==> config.mk <==
export PLATFORM = ihp-sg13g2
export DESIGN_NAME = uart_tx_sched
export DESIGN_NICKNAME = d
export VERILOG_FILES = /design/src/rtl/uart_tx_sched.sv
export SDC_FILE = /design/constraint.sdc
export NUM_CORES = 1
export LEC_CHECK = 0
export CAP_MARGIN = 20
export CELL_PAD_IN_SITES_DETAIL_PLACEMENT = 0
export CELL_PAD_IN_SITES_GLOBAL_PLACEMENT = 1
export CORE_MARGIN = 22
export CORE_UTILIZATION = 40
export CTS_CLUSTER_SIZE = 5
export DETAILED_ROUTE_END_ITERATION = 8
export DONT_BUFFER_PORTS = 1
export HOLD_SLACK_MARGIN = 0.15
export PLACE_DENSITY_LB_ADDON = 0.1
export SYNTH_ARGS = -nofsm -noshare
export SYNTH_HDL_FRONTEND = slang
export SYNTH_SLANG_ARGS = --single-unit
==> constraint.sdc <==
create_clock -name clk -period 1.23 [get_ports clk]
set_input_delay 0.3075 -clock clk [delete_from_list [all_inputs] [get_ports clk]]
set_output_delay 0.3075 -clock clk [all_outputs]
set_load 0.005 [all_outputs]
==> src/rtl/uart_tx_sched.sv <==
// uart_tx_sched: byte FIFO in front of a UART transmitter. Launches one byte per
// single-cycle strobe, sequenced on tx_busy, with a launch timeout and sticky error.
module uart_tx_sched #(
  parameter int DEPTH          = 16,
  parameter int LAUNCH_TIMEOUT = 4
) (
  input  logic                       clk,
  input  logic                       rst_n,
  input  logic                       in_valid,
  input  logic [7:0]                 in_data,
  output logic                       in_ready,
  input  logic                       flush,
  input  logic                       err_clr,
  output logic                       tx_write_en,
  output logic [7:0]                 tx_data,
  input  logic                       tx_busy,
  output logic [$clog2(DEPTH+1)-1:0] fifo_count,
  output logic                       idle,
  output logic                       err,
  output logic [1:0]                 dbg_state
);
  localparam int AW = $clog2(DEPTH);
  localparam int CW = $clog2(DEPTH + 1);
  localparam int TW = $clog2(LAUNCH_TIMEOUT + 1);

  // Push handshake: a byte is taken on a rising edge where in_valid && in_ready and
  // flush is low; in_ready depends on the stored count only, never on a same-cycle pop.
  typedef enum logic [1:0] {
    S_IDLE      = 2'd0,
    S_LAUNCH    = 2'd1,
    S_WAIT_BUSY = 2'd2,
    S_WAIT_DONE = 2'd3
  } state_t;

  state_t        state_q, state_d;
  logic [7:0]    mem [DEPTH];
  logic [AW-1:0] rd_ptr_q, wr_ptr_q;
  logic [CW-1:0] count_q;
  logic [TW-1:0] timer_q, timer_d;
  logic [7:0]    tx_data_q;
  logic          err_q;
  logic          push, pop, set_err, can_launch;

  assign in_ready   = (count_q != CW'(DEPTH));
  assign push       = in_valid & in_ready & ~flush;
  // A flush in the same cycle suppresses the pop, so the FSM sees an empty FIFO.
  assign can_launch = (count_q != '0) & ~flush;

  always_comb begin
    state_d = state_q;
    timer_d = '0;
    pop     = 1'b0;
    set_err = 1'b0;
    unique case (state_q)
      S_IDLE: begin
        if (can_launch && !tx_busy) begin
          state_d = S_LAUNCH;
          pop     = 1'b1;
        end
      end
      S_LAUNCH: state_d = S_WAIT_BUSY;
      S_WAIT_BUSY: begin
        if (tx_busy) begin
          state_d = S_WAIT_DONE;
        end else if (timer_q == TW'(LAUNCH_TIMEOUT - 1)) begin
          state_d = S_IDLE;
          set_err = 1'b1;
        end else begin
          timer_d = timer_q + 1'b1;
        end
      end
      S_WAIT_DONE: begin
        if (!tx_busy) begin
          if (can_launch) begin
            state_d = S_LAUNCH;
            pop     = 1'b1;
          end else begin
            state_d = S_IDLE;
          end
        end
      end
      default: state_d = S_IDLE;
    endcase
  end

  always_ff @(posedge clk or negedge rst_n) begin
    if (!rst_n) begin
      state_q   <= S_IDLE;
      rd_ptr_q  <= '0;
      wr_ptr_q  <= '0;
      count_q   <= '0;
      timer_q   <= '0;
      tx_data_q <= 8'h00;
      err_q     <= 1'b0;
    end else begin
      state_q <= state_d;
      timer_q <= timer_d;
      if (flush) begin
        rd_ptr_q <= '0;
        wr_ptr_q <= '0;
        count_q  <= '0;
      end else begin
        if (push) wr_ptr_q <= wr_ptr_q + 1'b1;
        if (pop)  rd_ptr_q <= rd_ptr_q + 1'b1;
        count_q <= count_q + CW'(push) - CW'(pop);
      end
      if (pop) tx_data_q <= mem[rd_ptr_q];
      if (set_err)      err_q <= 1'b1;
      else if (err_clr) err_q <= 1'b0;
    end
  end

  // Storage needs no reset; occupancy is governed by the pointers and count.
  always_ff @(posedge clk) begin
    if (push) mem[wr_ptr_q] <= in_data;
  end

  assign tx_write_en = (state_q == S_LAUNCH);
  assign tx_data     = tx_data_q;
  assign fifo_count  = count_q;
  assign idle        = (state_q == S_IDLE) && (count_q == '0);
  assign err         = err_q;
  assign dbg_state   = state_q;
endmodule

==> metrics.txt, run 1 <==
final hold slack=159 ps; Ys Warns=1; initial antenna violation count=0; register bit total from synthesis=roughly 160; PD cells=between 800 and 900 nW/um^2; top cells by count, synth=dfrbpq_1, mux2_1, mux4_1; Hold WC Path Type=input pin to flop; critical path fanouts, max=8; ANT nets after route=0; total CTS buffers=49; failing checks=fanout limit, setup timing; wire length on Metal2=between 10 and 15 mm; top cells by area, synth=dfrbpq_1, mux2_1, mux4_1; clk root buf=buf_8; sw frac=17.1%; Remaining DRCs=0; crit-path cells=nor3_2 > buf_1 > a21oi_2 > nand2b_2 > buf_8 > buf_1 > nor3_2 > buf_2 > mux2_1; dpl cells=646; total core area=around 33000 um^2; num rows=48; clock share of power=38.2%; die area=between 50000 and 60000 um^2; Initial Util=40.7%; CP required=1490 ps; port bufs=0; MaxCap Viol Count=0; syn avg cell area=approximately 27 um^2; drt total wl=26.0 mm; Worst Slack Setup Final=-51.4 ps; Area Overhead vs Synth=23.6%; drt initial violations=181; ys flop type=dfrbpq_1; sequential share of power=52.6%; final setup vio count=36; biggest cell delay along the critical path=190 ps; CTS HTree Levels=5; cell area after synthesis=roughly 14000 um^2; Die H=229 um; DP HPWL=around 17 mm; pin count of the biggest net entering global routing=28; Metal4 routed WL=~59 um; startpoint types=flop; clock sink count=~160; Psw=2.51 mW; Slew @ Worst Pin=214 ps; ant diodes=0; Total Nets Final=768; CP max stage cell=dfrbpq_2; crit path DAT=1540 ps; top-area cell type share of the netlist area=55.7%; IO Pins=33; drt first pass iters=4; status=finished, violations left; unrepaired setup endpoints after global routing=true; crit share post-route=104%; first-pass GRT wire length=37.5 mm; gr usage total=between 6 and 7%; Die Width=229 um; vias in the first global route=4921; Slew headroom=91.5%; Tap Count=0; most frequent cell after synthesis=dfrbpq_1; CTS clk-pin slew, worst paths=30 ps; final count of hold timing violations=0; Clock Latency Late Sink=380 ps; Setup CP Type=flop to flop; Netlist cell types=32; Fmax=0.780 GHz; vias=4432; pins over their fanout limit=1; combinational power share=9.2%; TritonCTS clock tree=done; total grt overflow=0; gp weighted congestion=0.467; Seq/Total Area, Yosys=~56%; worst-case clock buffer depth=3; CP Capture Type=flop; clk_skew=16.3 ps; Core Util, Final=50.4%; routed len/inst=34.4 um; Max VDD drop=7.03 mV; Non-Filler Instances=around 760; total power=14.7 mW; minimum clock period=1280 ps; Final Max Slew Viols=0; fraction of layout cells with a size suffix above 1=18.1%; Metal3 wire length=11.8 mm; Synth area leader=dfrbpq_1; leakage power=~1200 nW; Synth Instances=507; DR vias/cell=5.85; Int Pwr=12.2 mW
## path summary, 6_finish.rpt
check,slack [ps],to,from,cells after the start
min in group asynchronous,420,wr_ptr_q[3],rst_n,1
worst max-delay path,-50,mem[6][4],fifo_count[2],9
max in group asynchronous,90,err,rst_n,5
worst max register to register,-50,mem[6][4],fifo_count[2],9
worst min-delay path,160,fifo_count[4],flush,4
worst min register to register,280,timer_q[2],timer_q[2],2
## power by group through the flow
stage	clock network [mW]	logic, mW	registers, mW
3_3_place_gp	0	1.16	7.81
6_report	5.62	1.36	7.75
3_5_place_dp	0	1.16	7.82
2_1_floorplan	0	1.07	7.71
4_1_cts	5.68	1.29	7.76
5_1_grt	5.92	1.48	7.80
## logic make-up (layout without fill, tap and decap cells)
| logic type | Yosys count | after routing | share of synthesized area [%] |
|---|---|---|---|
| AO/OA/AOI/OAI | 17 | 17 | 1.26 |
| XOR/XNOR | 12 | 12 | 1.28 |
| buffers and inverters | 63 | 186 | 6.66 |
| flip-flops | 155 | 155 | 55.7 |
| multiplexers | 179 | 179 | 29.7 |
| other | 1 | 128 | 0.0533 |
| AND/OR/NAND/NOR | 80 | 80 | 5.29 |
## stage by stage
step / cell area (um^2) / TNS [ps] / worst slack, ps
5_1_grt: 16800 / -6890 / -114
6_report: 16800 / -667 / -51.4
3_3_place_gp: 14500 / -6650 / -103
3_5_place_dp: 14500 / -7740 / -245
4_1_cts: 16400 / -459 / -28.0
2_1_floorplan: 14500 / 0 / 18.0
## cells in the final DEF (no fill, tap or decap), types with 4 or more instances in the layout
master	count
buf_8	54
a21oi_1	6
dlygate4sd3_1	12
buf_2	20
dfrbpq_1	149
nand4_1	5
xor2_1	7
nor2b_1	9
inv_1	9
nor3_2	7
nand3_1	10
xnor2_1	5
buf_1	54
mux2_1	138
tiehi	128
buf_16	16
nand2b_1	7
dfrbpq_2	6
buf_4	21
nor2_1	21
or2_1	4
mux4_1	40
o21ai_1	5
nand2_1	7
## sequential cells by signal, indices dropped and copies added, names as in the netlist
register,flops
mem,128
tx_data,8
fifo_count,5
rd_ptr_q,4
wr_ptr_q,4
timer_q,3
dbg_state,2
err,1
## per-layer routing
layer / GRT usage (%) / part of all wire [%] / vias up
Metal5: 0 / 0 / -
Metal4: 0 / 0.23 / 0
Metal3: 10.9 / 45 / 15
Metal2: 16.1 / 55 / 2065
Metal1: - / - / 2352
## repair_timing
action | in CTS | in global routing
setup endpoints to repair | 61 | 114
hold buffers | 12 | 0
setup buffers | 9 | 11
endpoints found under the hold margin | 173 | 0
resized for setup | 22 | 27
pin swaps | 6 | 16
## final cells by class
class,count,area (um^2)
fill,1805,16600
inverter,4,21.8
tie,128,929
timing repair buffer,128,1570
clock inverter,5,27.2
sequential,155,7600
clock buffer,49,1500
multi-input combinational,288,5180
## critical path: cells and delay by family (launching register included)
family,cells,cell delay (ps)
and+or+nand+nor,3,280
DFF,1,190
buffers and inverters,4,410
muxes,1,170
AOI/OAI and AO/OA,1,120
Note: power is estimated with default switching activity, not from simulation.
==> inputs of run 2 (changes only) <==
--- a/config.mk
+++ b/config.mk
@@ -15,6 +15,7 @@
 export DONT_BUFFER_PORTS = 1
 export HOLD_SLACK_MARGIN = 0.15
 export PLACE_DENSITY_LB_ADDON = 0.1
+export REMOVE_ABC_BUFFERS = 1
 export SYNTH_ARGS = -nofsm -noshare
 export SYNTH_HDL_FRONTEND = slang
 export SYNTH_SLANG_ARGS = --single-unit
==> metrics.txt, run 2 (same netlist as run 1, synthesis figures left out) <==
status=finished, violations left; failing checks=fanout limit, setup timing; Worst path most repeated cell=buf_2; most common cell after layout, fill and taps aside=dfrbpq_1; CTS HTree Levels=5; Slew headroom=approximately nine tenths; Metal4 Use GR=0%; total power=14.7 mW; die area=52200 um^2; Total Nets Final=about 750; Hold WC Path Type=input pin to flop; Setup CP Type=flop to output port; Finished Cell Area=16800 um^2; crit path DAT=950 ps; drt initial violations=167; Tap Count=0; routed len/inst=34.2 um; Worst Slack Setup Final=-29.2 ps; CTS clk-pin slew, worst paths=30 ps; clk root buf=buf_8; clk_skew=about 3.5 ps; final setup vio count=5; # fillers=approximately 1800; CP required=920 ps; Initial Util=40.7%; DP HPWL=~17 mm; Fmax=~0.79 GHz; Remaining DRCs=0; total grt overflow=0; unrepaired setup endpoints after global routing=true; pin count of the biggest net entering global routing=28; DR vias/cell=about 6; startpoint types=flop; leakage power=1170 nW; vias in the first global route=4786; crit-path cells=nor3_2 > buf_2 > buf_2 > nand2_2; CP startpoint=fifo_count[2]; gr usage total=6.44%; final hold slack=167 ps; Most flops, register=mem; crit share post-route=102%; drt first pass iters=4; initial antenna violation count=0; num rows=48; vias=approximately 4400; port bufs=0; minimum clock period=between 1000 and 1500 ps; Clock Latency Late Sink=370 ps; final count of hold timing violations=0; CP max stage cell=dfrbpq_2; clock sink count=155; DP Area=14500 um^2; Area Overhead vs Synth=23.3%; Die Width=229 um; PD cells=875 nW/um^2; ANT nets after route=0; drt total wl=25.4 mm; gp weighted congestion=0.474; commonest cells after routing, fill and taps aside=dfrbpq_1, mux2_1, tiehi; first-pass GRT wire length=36.6 mm; R2R depth=8; TritonCTS clock tree=done; fraction of layout cells with a size suffix above 1=16.7%; pins over their fanout limit=2; max reg flops=128; Max VDD drop=between 15 and 20 mV; Slew @ Worst Pin=252 ps; MaxCap Viol Count=0; IO Pins=33; reg2reg start=fifo_count[1]; GR peak layer=Metal2; Die H=between 200 and 250 um; critical path fanouts, max=3; total CTS buffers=49; worst-case clock buffer depth=3; Hold Startpoint=tx_busy; CP Capture Type=output port; Metal2 GRT Util=15.4%; hold path depth=4; biggest cell delay along the critical path=180 ps; ant diodes=0; total core area=33400 um^2; routing usage on Metal3=10.8%; Final Max Slew Viols=0; Core Util, Final=50.2%
-- run 2: through the flow --
stage / TNS [ps] / worst slack, ps / cells
floorplan: -26590 / -565 / 575
global placement: -1690 / -79.7 / 640
detailed placement: -3640 / -105 / 640
CTS: -158 / -46.5 / 710
global route: -4560 / -96.2 / 742
finish: -84.5 / -29.2 / 742
-- run 2: layout make-up --
type | count | area (um^2) | area share (%)
Clock buffer | 49 | 1500 | 8.96
Tie cell | 128 | 929 | 5.53
Timing Repair Buffer | 113 | 1530 | 9.12
Multi-Input combinational cell | 288 | 5180 | 30.9
Clock inverter | 5 | 27.2 | 0.162
Sequential cell | 155 | 7600 | 45.2
Inverter | 4 | 21.8 | 0.130
-- run 2: final timing paths --
kind                                    end  slack (ps)
worst max-delay path               in_ready         -30
worst min-delay path            rd_ptr_q[0]         170
worst max register to register    mem[2][7]         -20
worst min register to register   timer_q[2]         270
max in group asynchronous        tx_data[1]         620
min in group asynchronous        tx_data[6]         580
-- run 2: repair_timing --
| item | 4_1_cts | 5_1_grt |
|---|---|---|
| pin swaps | 2 | 10 |
| setup endpoints to repair | 26 | 97 |
| setup buffers | 4 | 11 |
| resized for setup | 16 | 29 |
| hold endpoints to repair | 174 | 27 |
| gates cloned | 0 | 0 |
| hold buffers | 12 | 2 |
-- run 2: worst max-delay path: cells and delay by family, from the launching register on --
family | cells | cell delay [ps]
DFF | 1 | 180
and+or+nand+nor | 2 | 170
buffers and inverters | 2 | 230
-- run 2: layer usage --
metal | vias to the layer above | share of wire, % | wire [um]
Metal5 | - | 0 | 0
Metal4 | 0 | 0.41 | 103
Metal3 | 33 | 47 | 11900
Metal2 | 2056 | 53 | 13400
Metal1 | 2336 | - | -
-- run 2: power breakdown --
part | internal, mW | switching, mW
clock network | 3.87 | 1.71
logic | 0.838 | 0.536
registers | 7.53 | 0.217
total | 12.2 | 2.46
==> inputs of run 3 (changes only) <==
--- a/config.mk
+++ b/config.mk
@@ -8,8 +8,8 @@
 export CAP_MARGIN = 20
 export CELL_PAD_IN_SITES_DETAIL_PLACEMENT = 0
 export CELL_PAD_IN_SITES_GLOBAL_PLACEMENT = 1
-export CORE_MARGIN = 22
-export CORE_UTILIZATION = 40
+export CORE_MARGIN = 20
+export CORE_UTILIZATION = 30
 export CTS_CLUSTER_SIZE = 5
 export DETAILED_ROUTE_END_ITERATION = 8
 export DONT_BUFFER_PORTS = 1
==> metrics.txt, run 3 (same netlist as run 1, synthesis figures left out) <==
status=finished, violations left; failing checks=fanout limit, setup timing; final hold slack=between 150 and 200 ps; die area=between 60000 and 70000 um^2; unrepaired setup endpoints after global routing=true; CP startpoint=fifo_count[0]; total power=14.7 mW; Metal2 GRT Util=approximately an eighth; total core area=44200 um^2; critical path fanouts, max=3; Initial Util=30.8%; DP HPWL=17.7 mm; Area Overhead vs Synth=24.4%; leakage power=1830 nW; Core Util, Final=between 30% and 40%; Psw=roughly 2.5 mW; critical path depth in cells=4; worst path buffer plus inverter count=1; Tap Count=0; TritonCTS clock tree=done; Top Family by Delay on Critical Path=simple AND/OR/NAND/NOR gates; Metal4 routed WL=48 um; Remaining DRCs=0; final setup vio count=3; CTS HTree Levels=5; R2R depth=9; CP required=around 920 ps; Die Width=around 250 um; setup TNS=-40.7 ps; DP Worst Slack=-105 ps; DR vias/cell=5.82; vias=approximately 4300; combinational power share=9.3%; Most flops, register=mem; wire length on Metal2=13.5 mm; routed len/inst=around 35 um; Max VDD drop=5.79 mV; GR peak layer=Metal2; pins over their fanout limit=2; reg2reg start=fifo_count[2]; crit-path cells=nor3_2 > buf_2 > nand2_2 > nor2_2; DP Area=14500 um^2; pin count of the biggest net entering global routing=28; clock share of power=38.0%; Metal4 Use GR=less than 1%; CP Capture Type=output port; drt initial violations=130; dpl cells=roughly 640; minimum clock period=~1300 ps; Worst Slack Setup Final=-25.8 ps; clk root buf=buf_8; fraction of layout cells with a size suffix above 1=17.9%; Slew @ Worst Pin=approximately 230 ps; CTS clk-pin slew, worst paths=30 ps; Non-Filler Instances=between 700 and 800; IO Pins=33; Final Max Slew Viols=0; total CTS buffers=49; Int Pwr=about 12 mW; most common cell after layout, fill and taps aside=dfrbpq_1; sw frac=around 17%; max reg flops=128; clk_skew=5.57 ps; ant diodes=0; Die H=253 um; drt total wl=26.2 mm; clock sink count=155; Metal3 wire length=12.6 mm; ANT nets after route=0; CP max stage cell=dfrbpq_2; final count of hold timing violations=0; end point of the critical path=idle; gp weighted congestion=around 0.51; gr usage total=5.36%; initial antenna violation count=0; crit path DAT=950 ps; routing usage on Metal3=under 10%; Setup CP Type=flop to output port; Finished Cell Area=16900 um^2; Clock Latency Late Sink=370 ps; Worst R2R Setup Slack=-10 ps; PD cells=869 nW/um^2; Fmax=0.796 GHz; crit share post-route=102%; num rows=55; FF-to-FF End=rd_ptr_q[2]; vias in the first global route=approximately 4800; drt first pass iters=4; commonest cells after routing, fill and taps aside=dfrbpq_1, mux2_1, tiehi; biggest cell delay along the critical path=180 ps; first-pass GRT wire length=37.8 mm; sequential share of power=~53%; startpoint types=flop; total grt overflow=0; MaxCap Viol Count=0; # fillers=2655; Total Nets Final=756; worst-case clock buffer depth=3; Hold WC Path Type=input pin to flop; Slew headroom=around 91%; port bufs=0
run 3: cell types whose count changed in the layout (fill, tap and decap cells not counted), moves of 2 or more:
cell / change
buf_4: +2
buf_1: -8
buf_2: +3
buf_8: +3
dlygate4sd3_1: +2
run 3: per-layer routing:
layer	share of wire, %	up-vias
Metal3	48	14
Metal2	52	1980
Metal1	-	2343
Metal5	0	-
Metal4	0.18	0
run 3: worst min-delay path by stage:
stage | slack, ps | depth (start not counted) | from | endpoint
6_report | 170 | 4 | tx_busy | rd_ptr_q[0]
5_1_grt | 170 | 4 | tx_busy | rd_ptr_q[0]
4_1_cts | 6 | 0 | rst_n | tx_data[7]
3_5_place_dp | 260 | 2 | timer_q[2] | timer_q[2]
3_3_place_gp | 260 | 2 | timer_q[2] | timer_q[2]
2_1_floorplan | 250 | 2 | timer_q[2] | timer_q[2]
run 3: final cells by class:
type,count,area (um^2),area share (%)
Clock inverter,5,27.2,0.161
Timing Repair Buffer,116,1680,9.91
Clock buffer,49,1500,8.88
Sequential cell,155,7600,44.9
Multi-Input combinational cell,288,5180,30.6
Inverter,4,21.8,0.129
Tie cell,128,929,5.48
run 3: power groups by stage:
stage                     sequential [mW]  combinational (mW)  clock, mW
final                                7.75                1.37       5.60
after global routing                 7.80                1.49       5.92
after CTS                            7.77                1.28       5.68
after detailed placement             7.82                1.18          0
after global placement               7.82                1.17          0
after floorplan                      7.76               0.877          0
run 3: what timing repair did:
| action | in CTS | in global routing |
|---|---|---|
| cloned | 0 | 0 |
| gates resized for setup | 12 | 49 |
| endpoints found under the hold margin | 174 | 28 |
| setup buffers | 2 | 14 |
| setup endpoints to repair | 22 | 122 |
| hold buffers | 14 | 3 |
| pin swaps | 1 | 10 |
run 3: worst reg2reg max path, stage by stage (launching register included):
cell and delay (ps):
dfrbpq_2 180, nor3_2 50, buf_2 90, buf_1 80
a221oi_1 190, buf_4 180, buf_1 80, nand3_1 90
xor2_1 120, nor2_1 60
